`src/rtl/and_gate_pkg.sv`:
```
// Shared types and the per-bit logic function for the mode-selectable AND stage.
package and_gate_pkg;

  typedef enum logic [1:0] {
    MODE_AND  = 2'd0,
    MODE_NAND = 2'd1,
    MODE_ANDN = 2'd2,
    MODE_OFF  = 2'd3
  } and_mode_e;

  function automatic logic and_fn(input logic a, input logic b, input and_mode_e mode);
    logic y;
    case (mode)
      MODE_AND:  y = a & b;
      MODE_NAND: y = ~(a & b);
      MODE_ANDN: y = a & ~b;
      default:   y = 1'b0;
    endcase
    return y;
  endfunction

endpackage

```
`src/rtl/and_gate_unit_if.sv`:
```
// Operand/result bundle for and_gate_unit; master drives operands, slave returns results.
interface and_gate_unit_if #(
  parameter int unsigned WIDTH = 1,
  parameter int unsigned CNT_W = 8
);

  logic [WIDTH-1:0] in_a;
  logic [WIDTH-1:0] in_b;
  logic [1:0]       mode;
  logic             in_valid;
  logic [WIDTH-1:0] out_y;
  logic             out_valid;
  logic [CNT_W-1:0] hi_count;

  modport master (
    output in_a, in_b, mode, in_valid,
    input  out_y, out_valid, hi_count
  );

  modport slave (
    input  in_a, in_b, mode, in_valid,
    output out_y, out_valid, hi_count
  );

endinterface

```
`src/rtl/and_pipe_reg.sv`:
```
// One pipeline stage: a WIDTH+1-bit register ({valid, data}) with asynchronous clear.
module and_pipe_reg #(
  parameter int unsigned WIDTH = 1
) (
  input  logic             clk,
  input  logic             rst,
  input  logic [WIDTH:0]   d,
  output logic [WIDTH:0]   q
);

  always_ff @(posedge clk or posedge rst) begin
    if (rst) q <= '0;
    else     q <= d;
  end

endmodule

```
`src/rtl/and_gate_unit.sv`:
```
// Registered, mode-selectable bitwise AND with a valid-tagged pipeline and a
// saturating counter of valid all-ones results.
module and_gate_unit
  import and_gate_pkg::*;
#(
  parameter int unsigned WIDTH       = 1,
  parameter int unsigned PIPE_STAGES = 1,
  parameter int unsigned CNT_W       = 8
) (
  input  logic          clk,
  input  logic          rst,
  and_gate_unit_if.slave bus
);

  logic [WIDTH-1:0]                fnY;
  logic [PIPE_STAGES:0][WIDTH:0]   chain;
  logic [CNT_W-1:0]                hiCount;

  always_comb begin
    fnY = '0;
    for (int unsigned i = 0; i < WIDTH; i++) begin
      fnY[i] = and_fn(bus.in_a[i], bus.in_b[i], and_mode_e'(bus.mode));
    end
  end

  // Element 0 is the unregistered stage input; element PIPE_STAGES is the output stage.
  assign chain[0] = {bus.in_valid, fnY};

  for (genvar s = 0; s < PIPE_STAGES; s++) begin : g_pipe
    and_pipe_reg #(.WIDTH(WIDTH)) u_reg (
      .clk (clk),
      .rst (rst),
      .d   (chain[s]),
      .q   (chain[s+1])
    );
  end

  assign bus.out_valid = chain[PIPE_STAGES][WIDTH];
  assign bus.out_y     = chain[PIPE_STAGES][WIDTH-1:0];

  always_ff @(posedge clk or posedge rst) begin
    if (rst) begin
      hiCount <= '0;
    end else if (bus.out_valid && (&bus.out_y) && (hiCount != '1)) begin
      hiCount <= hiCount + 1'b1;
    end
  end

  assign bus.hi_count = hiCount;

endmodule

```
`src/flat_wrapper.sv`:
```
// flat-port wrapper written by rule: the top's interface ports become plain ports
module and_gate_unit_flat import and_gate_pkg::*;
#(
  parameter int unsigned WIDTH       = 1,
  parameter int unsigned PIPE_STAGES = 1,
  parameter int unsigned CNT_W       = 8
)
  (clk, rst, bus_in_a, bus_in_b, bus_mode, bus_in_valid, bus_out_y, bus_out_valid, bus_hi_count);
  and_gate_unit_if #(.WIDTH(WIDTH), .CNT_W(CNT_W)) bus_i ();
  input  logic clk;
  input  logic rst;
  input wire logic [$bits(bus_i.in_a)-1:0] bus_in_a;
  input wire logic [$bits(bus_i.in_b)-1:0] bus_in_b;
  input wire logic [$bits(bus_i.mode)-1:0] bus_mode;
  input wire logic [$bits(bus_i.in_valid)-1:0] bus_in_valid;
  output wire logic [$bits(bus_i.out_y)-1:0] bus_out_y;
  output wire logic [$bits(bus_i.out_valid)-1:0] bus_out_valid;
  output wire logic [$bits(bus_i.hi_count)-1:0] bus_hi_count;
  assign bus_i.in_a = bus_in_a;
  assign bus_i.in_b = bus_in_b;
  assign bus_i.mode = bus_mode;
  assign bus_i.in_valid = bus_in_valid;
  assign bus_out_y = bus_i.out_y;
  assign bus_out_valid = bus_i.out_valid;
  assign bus_hi_count = bus_i.hi_count;
  and_gate_unit #(.WIDTH(WIDTH), .PIPE_STAGES(PIPE_STAGES), .CNT_W(CNT_W)) u_core (.clk(clk), .rst(rst), .bus(bus_i));
endmodule
```
`config.mk`:
```
export PLATFORM = ihp-sg13g2
export DESIGN_NAME = and_gate_unit_flat
export DESIGN_NICKNAME = d
export VERILOG_FILES = /design/src/rtl/and_gate_pkg.sv /design/src/rtl/and_gate_unit_if.sv /design/src/rtl/and_pipe_reg.sv /design/src/rtl/and_gate_unit.sv /design/src/flat_wrapper.sv
export SDC_FILE = /design/constraint.sdc
export NUM_CORES = 1
export LEC_CHECK = 0
export BUFFER_PORTS_ARGS = -buffer_cell sg13g2_buf_2
export CORE_AREA = 20 20 83 86
export CTS_CLUSTER_SIZE = 7
export DETAILED_ROUTE_END_ITERATION = 16
export DIE_AREA = 0 0 103 106
export PLACE_DENSITY = 0.49
export SYNTH_ARGS = -nofsm -noshare
export SYNTH_HDL_FRONTEND = slang
export SYNTH_SLANG_ARGS = --single-unit
```
`constraint.sdc`:
```
create_clock -name clk -period 2.3 [get_ports clk]
set_clock_uncertainty 0.15 [all_clocks]
set_input_delay 0.23 -clock clk [delete_from_list [all_inputs] [get_ports clk]]
set_output_delay 0.23 -clock clk [all_outputs]
set_load 0.1 [all_outputs]
```
`ihp-sg13g2_excerpts/config.mk`:
```
# Excerpt of ihp-sg13g2/config.mk
# A value set with ?= is a default, which the design's own settings replace.
export DONT_USE_CELLS += \
sg13g2_lgcp_1 \
sg13g2_sighold \
sg13g2_slgcp_1 \
sg13g2_dfrbp_2
export IO_PLACER_V ?= Metal2
export IO_PLACER_H ?= Metal3
export MIN_ROUTING_LAYER    ?= Metal2
export MAX_ROUTING_LAYER    ?= Metal5
```
`ihp-sg13g2_excerpts/tech.lef`:
```
# Excerpt of ihp-sg13g2/lef/sg13g2_tech.lef
LAYER Metal2
  TYPE ROUTING ;
  DIRECTION VERTICAL ;
  PITCH 0.48 ;
  WIDTH 0.20 ;
END Metal2
LAYER Metal3
  TYPE ROUTING ;
  DIRECTION HORIZONTAL ;
  PITCH 0.42 ;
  WIDTH 0.20 ;
END Metal3
LAYER Metal4
  TYPE ROUTING ;
  DIRECTION VERTICAL ;
  PITCH 0.48 ;
  WIDTH 0.20 ;
END Metal4
LAYER Metal5
  TYPE ROUTING ;
  DIRECTION HORIZONTAL ;
  PITCH 0.42 ;
  WIDTH 0.20 ;
END Metal5
# Excerpt of ihp-sg13g2/lef/sg13g2_stdcell.lef
SITE CoreSite
  CLASS CORE ;
  SIZE 0.48 BY 3.78 ;
END CoreSite
```
`ihp-sg13g2_excerpts/setRC.tcl`:
```
# Excerpt of ihp-sg13g2/setRC.tcl
# kohm/um and pF/um, for estimates until the routed wires are extracted.
set_layer_rc -layer Metal2 -resistance 2.53519E-03 -capacitance 1.69121E-04
set_layer_rc -layer Metal3 -resistance 1.54329E-03 -capacitance 1.82832E-04
set_layer_rc -layer Metal4 -resistance 6.31424E-04 -capacitance 1.66454E-04
set_layer_rc -layer Metal5 -resistance 6.84051E-04 -capacitance 8.57431E-05
set_wire_rc -signal -resistance 2.07259E-03 -capacitance 1.73072E-04
set_wire_rc -clock -resistance 2.48603E-03 -capacitance 1.44812E-04
```
`ihp-sg13g2_excerpts/cells.lib`:
```
/* Parts of the Liberty data used for synthesis and timing (excerpt, values as in the source).
   Cells: for some kinds of gate, the type with the most instances after synthesis (run 1). It also
   covers part of the worst setup path after layout (run 1). Some of that path's arcs have their
   delay table, with only the index points near the path's slews and loads. Other cells, attributes
   and tables are omitted. */
/* ihp-sg13g2/lib/sg13g2_stdcell_typ_1p20V_25C.lib */
library (sg13g2_stdcell_typ_1p20V_25C) {
  delay_model : table_lookup;
  capacitive_load_unit (1,pf);
  leakage_power_unit : "1pW";
  time_unit : "1ns";
  voltage_unit : "1V";
  nom_temperature : 25;
  nom_voltage : 1.2;
  operating_conditions (sg13g2_stdcell_typ_1p20V_25C) {
    process : 1;
    temperature : 25;
    voltage : 1.2;
  }
  lu_table_template (TIMING_DELAY_7x7ds1) {
    variable_1 : input_net_transition;
    variable_2 : total_output_net_capacitance;
  }
  cell (sg13g2_a21oi_1) {
    area : 9.072;
    cell_leakage_power : 114.477;
    pin (Y) {
      direction : "output";
      function : "!((A1*A2)+B1)";
    }
    pin (A1) {
      direction : "input";
      capacitance : 0.00301392;
      rise_capacitance : 0.00298592;
      fall_capacitance : 0.00304192;
    }
    pin (A2) {
      direction : "input";
      capacitance : 0.00304949;
      rise_capacitance : 0.00309582;
      fall_capacitance : 0.00300316;
    }
    pin (B1) {
      direction : "input";
      capacitance : 0.00287829;
      rise_capacitance : 0.0029488;
      fall_capacitance : 0.00280779;
    }
  }
  cell (sg13g2_buf_2) {
    area : 9.072;
    pin (X) {
      direction : "output";
      function : "A";
      timing () {
        related_pin : "A";
        timing_sense : positive_unate;
        timing_type : combinational;
        cell_rise (TIMING_DELAY_7x7ds1) {
          index_1 ("0.0186, 0.0966, 0.174");
          index_2 ("0.078, 0.1296, 0.216");
          values ( \
            "0.169967, 0.241918, 0.362315", \
            "0.20844, 0.280341, 0.400506", \
            "0.234213, 0.306203, 0.42641" \
          );
        }
      }
    }
    pin (A) {
      direction : "input";
      capacitance : 0.00261926;
      rise_capacitance : 0.002663;
      fall_capacitance : 0.00257552;
    }
  }
  cell (sg13g2_dfrbpq_1) {
    area : 48.9888;
    cell_leakage_power : 510.516;
    pin (Q) {
      direction : "output";
      function : "IQ";
      timing () {
        related_pin : "CLK";
        timing_sense : non_unate;
        timing_type : rising_edge;
        cell_rise (TIMING_DELAY_7x7ds1) {
          index_1 ("0.0186, 0.0966, 0.174");
          index_2 ("0.001, 0.0234, 0.039");
          values ( \
            "0.156312, 0.221556, 0.264872", \
            "0.193883, 0.259702, 0.303134", \
            "0.219552, 0.28525, 0.328671" \
          );
        }
      }
    }
    pin (CLK) {
      direction : "input";
      capacitance : 0.00276968;
      rise_capacitance : 0.00296935;
      fall_capacitance : 0.00253673;
    }
    pin (D) {
      direction : "input";
      capacitance : 0.00141962;
      rise_capacitance : 0.00140953;
      fall_capacitance : 0.00142972;
    }
    pin (RESET_B) {
      direction : "input";
      capacitance : 0.00508666;
      rise_capacitance : 0.00509659;
      fall_capacitance : 0.00507838;
    }
    ff (IQ,IQN) {
      clear : "RESET_B'";
      clocked_on : "CLK";
      next_state : "D";
    }
  }
  cell (sg13g2_mux2_1) {
    area : 18.144;
    cell_leakage_power : 246.339;
    pin (X) {
      direction : "output";
      function : "(!S*A0)+(S*A1)";
    }
    pin (A0) {
      direction : "input";
      capacitance : 0.00278055;
      rise_capacitance : 0.00282301;
      fall_capacitance : 0.00273808;
    }
    pin (A1) {
      direction : "input";
      capacitance : 0.00288461;
      rise_capacitance : 0.0029269;
      fall_capacitance : 0.00284232;
    }
    pin (S) {
      direction : "input";
      capacitance : 0.00505031;
      rise_capacitance : 0.00509659;
      fall_capacitance : 0.00500403;
    }
  }
  cell (sg13g2_nand2b_1) {
    area : 9.072;
    cell_leakage_power : 128.618;
    pin (Y) {
      direction : "output";
      function : "!(!A_N*B)";
    }
    pin (A_N) {
      direction : "input";
      capacitance : 0.00224218;
      rise_capacitance : 0.0022721;
      fall_capacitance : 0.00221226;
    }
    pin (B) {
      direction : "input";
      capacitance : 0.00302537;
      rise_capacitance : 0.00314371;
      fall_capacitance : 0.00290704;
    }
  }
  cell (sg13g2_nor2_1) {
    area : 7.2576;
    cell_leakage_power : 82.9235;
    pin (Y) {
      direction : "output";
      function : "!(A+B)";
    }
    pin (A) {
      direction : "input";
      capacitance : 0.00304068;
      rise_capacitance : 0.00301218;
      fall_capacitance : 0.00306918;
    }
    pin (B) {
      direction : "input";
      capacitance : 0.00291906;
      rise_capacitance : 0.00299277;
      fall_capacitance : 0.00284534;
    }
  }
}
```
Yosys cells after proc, flatten, opt, wreduce, memory -nomap -nowiden. Index checks and enable logic that the tools add are counted.

Add/sub/neg operators: 1. Equal/unequal tests: 3. Multiplexer cells: 1. Bitwise gates (word level): 4. Reduce and logical (&&, ||, !) cells: 3.

Operator list (number): adder 8 x 1 -> 8 bit (second input constant) (1); != test 8 bit (second input constant) (1); one-hot mux 1 bit (3 select lines) (1); AND 1 bit (2); == test 2 x 1 -> 1 bit (second input constant) (1); == test 2 bit (second input constant) (1); logical AND 1 bit (2); zero test 2 bit (1); inverter 1 bit (2).

Register bits after elaboration: 10. Input bits: 7. Output and inout port bits: 10. Logic and storage cells: 14.

Longest topological paths before layout. Gate-level depths: netlist (run 1).

Depth in word-level cells: 3. Depth in mapped cells: 3.

Modules after synthesis. A second synthesis (run 1) with hierarchy kept.

Cell total of the unflattened synthesis: 47. Area total of the unflattened synthesis: 867.2 um^2.

Modules (own cells, without submodules): and_gate_unit (times used 1, cells an instance 44, area an instance 762.0 um^2, sequential area each 391.9 um^2); and_pipe_reg (times used 1, cells an instance 3, area an instance 105.2 um^2, sequential area each 98.0 um^2).

Worst setup path after synthesis (run 1). OpenSTA, ideal clock, no wires.

Kind: reg2reg. Start: register u_core.hiCount[3] (netlist: u_core.bus.hi_count[3]). End: register u_core.hiCount[6] (netlist: u_core.bus.hi_count[6]). Arrival time: 1.035 ns. Slack: 0.988 ns. Stages on the path, launching flop included: 4. Path buffers: 0. Period minus slack after synthesis: 1.312 ns. Cells stage by stage: dfrbpq_1 > nand4_1 > nor3_1 > mux2_1.

Longest elaborated chain between the ends: 2. Elaborated cells between the ends (all ways): 3. Those cells by class: 1 x add/sub; 1 x eq/ne; 1 x reduce/logical.

Ends and longest elaborated chain: start: declaration (RTL line and_gate_unit.sv:17) `logic [CNT_W-1:0] hiCount;`; start signal: assignment (RTL line and_gate_unit.sv:45) `hiCount <= hiCount + 1'b1;`; branches (longest 2 deep; another with adder 8 x 1 -> 8 bit).

Several ways; the timed one is not identified. A chain may end at the register's enable or synchronous reset.

Worst setup path after layout (run 1).
Start: register u_core.hiCount[3] (netlist: u_core.bus.hi_count[3]). End: output bus_hi_count[3].

RTL lines: end: declaration (RTL line flat_wrapper.sv:18) `output wire logic [$bits(bus_i.hi_count)-1:0] bus_hi_count;`.

No word-level cell between the ends.

Cells and area after synthesis (run 1), for the excerpt's cell types.
Instances and area: dfrbpq_1 (number 10, total area 489.9 um^2); a21oi_1 (number 6, total area 54.4 um^2); mux2_1 (number 4, total area 72.6 um^2); nand2b_1 (number 4, total area 36.3 um^2); nor2_1 (number 3, total area 21.8 um^2); other types (12) (number 22, total area 219.5 um^2); total (number 49, total area 894.5 um^2).

Slew, load and delay along the final worst setup path (run 1). Extracted parasitics: loads include the wires, and delays are computed at the effective capacitance, not at the whole load.

Kind: reg2out. Launch clock arrival: 0.1551 ns.

Arcs: dfrbpq_1 (arc CLK->Q, edges rise->rise, input wire delay 0.0000 ns, input slew 0.0505 ns, load 0.0299 pF, cell delay 0.2549 ns, arrival at the output 0.4100 ns); buf_2 (arc A->X, edges rise->rise, input wire delay 0.0002 ns, input slew 0.1268 ns, load 0.1030 pF, cell delay 0.2522 ns, arrival at the output 0.6624 ns).

Arrival time: 0.6640 ns. Required time: 1.9200 ns. Slack: 1.2560 ns.

==> metrics, run 1 <==
Worst-Margin Slew=0.224 ns; Routed wire per std cell=23.9 um; Sequential Area=490 sq um; ANT nets after route=0; Core Area=3770 sq um; RePlAce Congestion=0.524; Final Hold Fails=0; layout cell share with drive strength beyond 1=28.6%; H-tree Lvls=1; # nets final=79; Max clock buf depth=2; Slew Limit Fails=0; Post-Route Utilization=28.9%; multi-input logic area=394 sq um; worst flop-to-flop path startpoint=u_core.bus.hi_count[3]$_DFFE_PP0P_; antenna fix cells=0; RSZ-0062 raised after global routing=no; row cnt=16; routed via count=404; Max Clk Rate=958 MHz; Post-Layout Cell Count=70; kind of critical path=register to primary output; Syn Std Cell Area=894 sq um; Global Route Usage Sum=2.30%; WL Metal4=6 um; clk root buf=buf_2; min cycle time layout=1.04 ns; Initial DRC Count=20; count of final setup violators=0; Net Sw Frac=40.9%; DP Cell Count=66; hold_sp=bus_mode[1]; mean post-synth cell area=18.3 sq um; highest routed metal layer=Metal4; status=finished clean; Starting Density=23.7%; cell area power density=577 nW/um^2; drt first pass iters=4; syn_nets=56; Crit Path Max Fanout=7; total CTS buffers=3; Metal2 Wirelength=883 um; CP bufs+invs=1; Buffers on Ports=16; CTS clock-pin slew for the worst setup and hold paths=0.06 ns; Synth Flop Type=dfrbpq_1; tap cells=0; Final Cycle Share=45.4%; Slew HR=91.1%; CP arrival=0.66 ns; max-fanout violation count=0; Post-Route Setup TNS=0 ns; final wirelength=1670 um; Int Power=372 uW; CP Launch Type=register; CP startpoint=u_core.bus.hi_count[3]$_DFFE_PP0P_; Max Cap Viol=0; sequential-to-total area share from yosys stat=54.8%; Clock Latency Late Sink=0.16 ns; share of power burned in registers=52.7%; static leakage=0.170 uW; number of global-route vias before repair=392; P_sw=257 uW; Top Ports=17; VDD IR max=1980 uV; DRC Markers=0; worst path cell trace=buf_2; Slowest-stage cell, CP=dfrbpq_1; grt total ovfl=0; Worst Setup End Kind=primary output; Die Height=106 um; Yosys cell types=17; chip width=103 um; DP Wirelength=1340 um; CTS tree=built; CP Data Required Time=1.92 ns; initial antenna violation count=0; Syn Inst Count=49; combinational fraction of design power=37.8%; CP top delay family=flip-flops; min-delay worst type=input pin to register; WL Metal3=782 um; Fill cells=265; Clock power frac=9.6%; clock sinks=10; pin count of the biggest net entering global routing=9; area delta synth->final=21.9%; Syn. warnings=1; Via density=5.77; first-pass GRT wire length=2590 um; CP peak stage delay=0.25 ns; Die Area=10,900 sq um; Seq cells post-synth=10
==> path summary, 6_finish.rpt <==
| path | end | slack (ns) | cells past startpoint |
|---|---|---|---|
| min | u_core.g_pipe[0].u_reg.q[0]$_DFF_PP0_ | 0.13 | 3 |
| min in group asynchronous | u_core.g_pipe[0].u_reg.q[1]$_DFF_PP0_ | 0.16 | 2 |
| max in group asynchronous | u_core.bus.hi_count[3]$_DFFE_PP0P_ | 1.55 | 3 |
| max reg2reg | u_core.bus.hi_count[6]$_DFFE_PP0P_ | 1.26 | 3 |
| max | bus_hi_count[3] | 1.26 | 1 |
| min reg2reg | u_core.bus.hi_count[0]$_DFFE_PP0P_ | 0.18 | 2 |
==> cells by family (layout without fill, tap and decap cells) <==
kind of cell           count (synthesis)  count (layout)  share of synthesized area (%)
multiplexers                           4               4                           8.11
AO/OA/AOI/OAI                          8               8                           8.92
AND/OR/NAND/NOR                       25              25                           27.0
flip-flops                            10              10                           54.8
buffers and inverters                  2              23                           1.22
==> flip-flops by register name (all words and copies together), names as in the netlist <==
name	flops
u_core.g_pipe.u_reg.q	2
u_core.bus.hi_count	8
==> stage by stage <==
step	worst slack [ns]	power (uW)	hold slack, ns	cell area [sq um]
after floorplan	0.988	520	0.112	894
after global placement	1.32	574	0.167	1050
after detailed placement	1.30	575	0.169	1050
after CTS	1.25	636	0.122	1090
after global routing	1.20	659	0.111	1090
final	1.26	629	0.130	1090
==> repair_timing <==
| item | 4_1_cts | 5_1_grt |
|---|---|---|
| setup buffers | 0 | 0 |
| endpoints found under the hold margin | 1 | 0 |
| resized for setup | 0 | 0 |
| hold buffers | 1 | 0 |
==> layout make-up <==
| cell class | count | area share [%] |
|---|---|---|
| clock buffer | 3 | 2.50 |
| timing repair buffer | 18 | 15.5 |
| sequential | 10 | 44.9 |
| inverter | 2 | 0.998 |
| multi-input combinational | 37 | 36.1 |
==> synth_stat cells, drive strengths merged, types with 2 or more instances <==
cell     n  share of area (%)
and4     2                3.4
a21oi    6                6.1
mux2     4                8.1
nand3b   2                2.8
nand2b   4                4.1
inv      2                1.2
nand3    4                4.1
a21o     2                2.8
nor2     3                2.4
dfrbpq  10                 55
nand2    3                2.4
and2     2                2.0
or2      2                2.0
==> power groups by stage <==
stage | Combinational, uW | Clock [uW] | Sequential, uW
global placement | 240 | 0 | 334
detailed placement | 239 | 0 | 336
floorplan | 38.8 | 0 | 481
finish | 238 | 60.1 | 331
CTS | 241 | 63.3 | 332
global route | 250 | 73.1 | 337
==> worst reg2reg max path: stages (launching register included) <==
cell      delay [ns]
dfrbpq_1        0.25
nand4_1         0.20
nor3_1          0.14
mux2_1          0.18
==> metal layers <==
layer	vias up	GRT usage, %
Metal1	225	-
Metal2	177	5.61
Metal3	2	3.85
Metal4	0	0
Metal5	-	0
==> layout by cell type (no fill, tap or decap), drive strengths merged <==
cell type    instances
buf                 20
nand3b               2
a21oi                6
dfrbpq              10
dlygate4sd3          1
and3                 1
nand3                4
nand4                1
nor3                 1
or2                  2
nand2b               4
and4                 2
mux2                 4
nand2                3
a21o                 2
and2                 2
inv                  2
nor2                 3
Note: power is estimated with default switching activity, not from simulation.
==> run 2: changes to the inputs <==
==> constraint.sdc (replaced) <==
create_clock -name clk -period 1.1 [get_ports clk]
set_clock_uncertainty 0.15 [all_clocks]
set_input_delay 0.11 -clock clk [delete_from_list [all_inputs] [get_ports clk]]
set_output_delay 0.11 -clock clk [all_outputs]
set_load 0.1 [all_outputs]
==> run 2 against run 1 <==
Final area rose by 1.8%. Global-route usage barely moved. Sequential share of layout area rose by 0.83 points. Final cell count did not move.
==> metrics, run 2 (synthesized netlist as in run 1, its figures left out) <==
status=finished clean; CTS clock-pin slew for the worst setup and hold paths=0.06 ns (about the same); Crit Path Max Fanout=7 (unchanged); number of global-route vias before repair=397 (+1.3%); cell area power density=1200 nW/um^2 (+110%); min cycle time layout=0.969 ns; Die Height=106 um (unchanged); initial antenna violation count=0 (unchanged); RSZ-0062 raised after global routing=no; Power, Total=1330 uW (+110%); DP Wirelength=1360 um (+1.7%); Net Sw Frac=40.2% (-0.74 points); pin count of the biggest net entering global routing=8 (-1); kind of critical path=register to register; fin area=1110 sq um (+1.8%); Sequential Area=508 sq um (+3.7%); count of final setup violators=0 (unchanged); first-pass GRT wire length=2520 um (-2.8%); Buffers on Ports=16 (unchanged); Largest register FFs=8 (unchanged); Slew HR=91.3% (+0.17 points); grt total ovfl=0 (unchanged); most frequent cells in the layout=buf_2 (20), dfrbpq_2 (10), a21oi_1 (6); Top Ports=17 (unchanged); Clock power frac=9.3% (-0.3 points); CP Data Required Time=0.99 ns (-0.93 ns); CP peak stage delay=0.23 ns (-0.02 ns); Max Clk Rate=1030 MHz; Worst Setup End Kind=register; clk root buf=buf_2; multi-input logic area=394 sq um (unchanged); CP arrival=0.86 ns (+0.20 ns); H-tree Lvls=1 (unchanged); Post-CTS Resized=0 (unchanged); routed via count=393 (-2.7%); DRC Markers=0 (unchanged); area delta synth->final=24.1%; CP Launch Type=register; share of power burned in registers=53.2% (+0.5 points); final wirelength=1690 um (+1.3%); Slew Limit Fails=0 (unchanged); antenna fix cells=0 (unchanged); combinational fraction of design power=37.5% (-0.3 points); Max clock buf depth=2 (unchanged); CTS tree=built; Fill cells=264 (-0.38%); Via density=5.61 (-2.7%); cell area after placement=1070 sq um (+1.9%); Post-CTS Repair Setup Buffers=0 (unchanged); max-fanout violation count=0 (unchanged); static leakage=0.169 uW (-0.72%); chip width=103 um (unchanged); Global Route Usage Sum=2.25% (-0.048 points); tap cells=0 (unchanged); RePlAce Congestion=0.522 (-0.42%); Final Cycle Share=88.1%; Max Cap Viol=0 (unchanged); layout cell share with drive strength beyond 1=44.3% (+16 points); P_sw=536 uW (+110%); Post-Layout Cell Count=70 (unchanged); ANT nets after route=0 (unchanged); VDD IR max=3500 uV (+77%); DP Cell Count=66 (unchanged); Routed wire per std cell=24.2 um (+1.3%); Slowest-stage cell, CP=dfrbpq_2; Initial DRC Count=20 (unchanged); most common cell after layout, fill and taps aside=buf_2; Worst-Margin Slew=0.219 ns (-0.00438 ns); total CTS buffers=3 (unchanged); worst path cell trace=nand4_1 > nor2_1 > mux2_1; # nets final=79 (unchanged); min-delay worst type=input pin to register; Clock Latency Late Sink=0.16 ns (about the same); drt first pass iters=4 (unchanged); Starting Density=23.7% (unchanged); Die Area=10,900 sq um (unchanged); Final Hold Fails=0 (unchanged); row cnt=16 (unchanged); clock sinks=10 (unchanged); Core Area=3770 sq um (unchanged); Int Power=798 uW (+110%)
==> run 2: power by group through the flow <==
stage	sequential (uW)	combinational, uW	clock (uW)
finish	710	500	125
global route	727	525	142
CTS	711	508	134
detailed placement	720	505	0
global placement	717	505	0
floorplan	1030	78.7	0
==> run 2: timing repair <==
| action | in CTS | in global routing |
|---|---|---|
| endpoints found under the hold margin | 1 | 0 |
| setup endpoints to repair | 0 | 0 |
| hold buffers | 1 | 0 |
==> run 2: worst max-delay path, delay by kind of cell (launching register included) <==
family           cells  cell delay [ns]
AND/OR/NAND/NOR      2             0.30
multiplexers         1             0.18
flip-flops           1             0.23
==> run 2: final cells by class <==
cell class,count,share of cell area [%]
timing repair buffer,18,15.4
clock buffer,3,2.45
multi-input combinational,37,35.5
inverter,2,0.980
sequential,10,45.8
==> run 2: layer usage <==
layer,global-route usage [%],wire [um]
Metal5,0,0
Metal4,0,8
Metal3,4.31,894
Metal2,4.74,790
==> run 2: per-stage QoR <==
stage	util, %	hold slack, ns	worst slack, ns	setup TNS, ns
6_report	29.4	0.0175	0.131	0
5_1_grt	29.4	0.00806	0.0717	0
4_1_cts	29.4	0.00488	0.122	0
3_5_place_dp	28.3	0.0520	0.143	0
3_3_place_gp	28.3	0.0521	0.154	0
2_1_floorplan	-	-0.00787	-0.00826	-0.0112
==> run 2: worst paths after layout <==
| kind | start | to | slack (ns) | cells past startpoint |
|---|---|---|---|---|
| setup / recovery | u_core.bus.hi_count[3]$_DFFE_PP0P_ | u_core.bus.hi_count[5]$_DFFE_PP0P_ | 0.13 | 3 |
| hold / removal | bus_in_b | u_core.g_pipe[0].u_reg.q[0]$_DFF_PP0_ | 0.02 | 3 |
| setup reg to reg | u_core.bus.hi_count[3]$_DFFE_PP0P_ | u_core.bus.hi_count[5]$_DFFE_PP0P_ | 0.13 | 3 |
| hold reg to reg | u_core.bus.hi_count[0]$_DFFE_PP0P_ | u_core.bus.hi_count[0]$_DFFE_PP0P_ | 0.17 | 2 |
| max in group asynchronous | rst | u_core.bus.hi_count[4]$_DFFE_PP0P_ | 0.52 | 3 |
| min in group asynchronous | rst | u_core.g_pipe[0].u_reg.q[1]$_DFF_PP0_ | 0.10 | 2 |
==> run 3: changes to the inputs <==
==> constraint.sdc (replaced) <==
create_clock -name clk -period 0.9 [get_ports clk]
set_clock_uncertainty 0.15 [all_clocks]
set_input_delay 0.045 -clock clk [delete_from_list [all_inputs] [get_ports clk]]
set_output_delay 0.045 -clock clk [all_outputs]
set_load 0.1 [all_outputs]
==> run 3 against run 2 <==
Register-to-register slack worse by 0.17 ns. Via count is 21% higher. Setup slack worse by 0.17 ns. Wire length is 16% higher. Combinational power is 78% higher. Hold slack better by 0.0034 ns. Critical endpoint is now u_core.bus.hi_count[3]$_DFFE_PP0P_. The flow now finishes with violations (setup timing). Clock-buffer cell count stayed put. Critical path depth is 1 higher.
==> metrics, run 3 (synthesized netlist as in run 1, its figures left out) <==
DP Wirelength=1580 um (+16%); # nets final=98 (+24%); Hold WS=0.0209 ns (+0.00339 ns); clk root buf=buf_2; Die Area=10,900 sq um (unchanged); RSZ-0062 raised after global routing=yes; Worst-Margin Slew=0.213 ns (-0.00627 ns); Crit Path Max Fanout=4 (-3); layout cell share with drive strength beyond 1=44.9% (+0.66 points); Top Ports=17 (unchanged); chip width=103 um (unchanged); P_sw=724 uW (+35%); CP Launch Type=register; Max clock buf depth=2 (unchanged); Final Hold Fails=0 (unchanged); Fill cells=242 (-8.3%); antenna fix cells=0 (unchanged); Slew HR=91.5% (+0.25 points); tap cells=0 (unchanged); Global Route Usage Sum=2.66% (+0.40 points); Routed wire per std cell=22.1 um (-8.5%); Max Cap Viol=0 (unchanged); CP Data Required Time=0.79 ns (-0.20 ns); pin count of the biggest net entering global routing=8 (unchanged); grt total ovfl=0 (unchanged); area delta synth->final=55.8%; routed via count=475 (+21%); drt first pass iters=4 (unchanged); Worst Setup End Kind=register; H-tree Lvls=1 (unchanged); Core Area=3770 sq um (unchanged); CP peak stage delay=0.21 ns (-0.02 ns); row cnt=16 (unchanged); VDD IR max=6210 uV (+78%); most common cell after layout, fill and taps aside=buf_2; Slew Limit Fails=0 (unchanged); ANT nets after route=0 (unchanged); Starting Density=23.7% (unchanged); CP bufs+invs=1 (+1); first-pass GRT wire length=3190 um (+27%); final wirelength=1970 um (+16%); Via density=5.34 (-4.9%); CP top delay family=simple AND/OR/NAND/NOR gates; count of final setup violators=5 (+5); final setup margin=-0.0435 ns (-0.174 ns); share of power burned in registers=44.1% (-9.1 points); Clock power frac=8.4% (-0.9 points); pre-CTS setup slack=-0.0552 ns (-0.199 ns); initial antenna violation count=0 (unchanged); failing checks=setup timing; combinational fraction of design power=47.5% (+10 points); DRC Markers=0 (unchanged); CTS clock-pin slew for the worst setup and hold paths=0.06 ns (about the same); total CTS buffers=3 (unchanged); Largest register FFs=8 (unchanged); max-fanout violation count=0 (unchanged); Final Cycle Share=105% (+17 points); clock sinks=10 (unchanged); RePlAce Congestion=0.507 (-2.9%); min cycle time layout=0.944 ns (-0.0259 ns); cell area power density=1350 nW/um^2 (+12%); min-delay worst type=input pin to asynchronous set/reset pin; number of global-route vias before repair=510 (+28%); CP arrival=0.83 ns (-0.03 ns); static leakage=0.158 uW (-6.6%); Net Sw Frac=38.6% (-1.6 points); CTS tree=built; Die Height=106 um (unchanged); kind of critical path=register to register; most frequent cells in the layout=buf_2 (15), buf_1 (13), dfrbpq_2 (10); Buffers on Ports=16 (unchanged); Max Clk Rate=1060 MHz (+2.7%); worst path cell trace=and4_2 > buf_2 > nand2_2 > mux2_1; status=finished with violations; Clock Latency Late Sink=0.16 ns (about the same); Int Power=1150 uW (+44%); Initial DRC Count=27 (+35%); Slowest-stage cell, CP=dfrbpq_2
-- run 3: cell types whose count changed in the layout (fill, tap and decap cells not counted), moves of 2 or more --
cell,change
buf_4,+4
a21oi_1,-2
buf_8,+5
a21oi_2,+2
buf_2,-5
buf_1,+13
dlygate4sd3_1,+2
-- run 3: worst reg2reg max path, stage delays in order, from the launching register on --
cell	delay, ns
dfrbpq_2	0.21
and4_2	0.20
buf_2	0.09
nand2_2	0.05
mux2_1	0.13
-- run 3: per-stage QoR --
stage | setup TNS [ns] | power, uW | cells | cell area (sq um) | util [%]
floorplan | -1.17 | 1350 | 49 | 913 | -
global placement | -0.0600 | 1540 | 76 | 1150 | 30.6
detailed placement | -0.129 | 1550 | 76 | 1150 | 30.6
CTS | -0.115 | 1750 | 84 | 1270 | 33.8
global route | -0.412 | 1960 | 89 | 1390 | 36.9
finish | -0.110 | 1880 | 89 | 1390 | 36.9
-- run 3: area by class of cell --
cell class,count,area [sq um],area share (%)
inverter,2,10.9,0.781
clock buffer,3,27.2,1.95
sequential,10,508,36.5
timing repair buffer,37,428,30.7
multi-input combinational,37,419,30.1
-- run 3: path summary, 6_finish.rpt --
path | startpoint | end | slack, ns | depth (start not counted)
max in group asynchronous | rst | u_core.bus.hi_count[2]$_DFFE_PP0P_ | 0.45 | 3
min in group clk | bus_in_a | u_core.g_pipe[0].u_reg.q[0]$_DFF_PP0_ | 0.02 | 4
min | rst | u_core.bus.hi_count[7]$_DFFE_PP0P_ | 0.02 | 2
max | u_core.g_pipe[0].u_reg.q[0]$_DFF_PP0_ | u_core.bus.hi_count[3]$_DFFE_PP0P_ | -0.04 | 4
min reg2reg | u_core.bus.hi_count[5]$_DFFE_PP0P_ | u_core.bus.hi_count[5]$_DFFE_PP0P_ | 0.21 | 1
max reg2reg | u_core.g_pipe[0].u_reg.q[0]$_DFF_PP0_ | u_core.bus.hi_count[3]$_DFFE_PP0P_ | -0.04 | 4
-- run 3: power by group through the flow --
| stage | Clock [uW] | Sequential [uW] | Combinational, uW |
|---|---|---|---|
| CTS | 163 | 827 | 764 |
| finish | 157 | 827 | 892 |
| global placement | 0 | 835 | 705 |
| global route | 181 | 838 | 937 |
| floorplan | 0 | 1260 | 96.1 |
| detailed placement | 0 | 840 | 714 |
-- run 3: layer usage --
metal	part of all wire [%]	up-vias	track usage, %	routed length [um]
Metal5	0	-	0	0
Metal4	1.2	0	0	23
Metal3	44	4	4.38	858
Metal2	55	206	6.57	1090
Metal1	-	265	-	-
-- run 3: timing repair --
item,CTS,global route
setup buffers,2,5
pin swaps,2,5
hold buffers,3,0
resized for setup,5,15
endpoints found under the setup margin,9,16
hold endpoints to repair,2,0
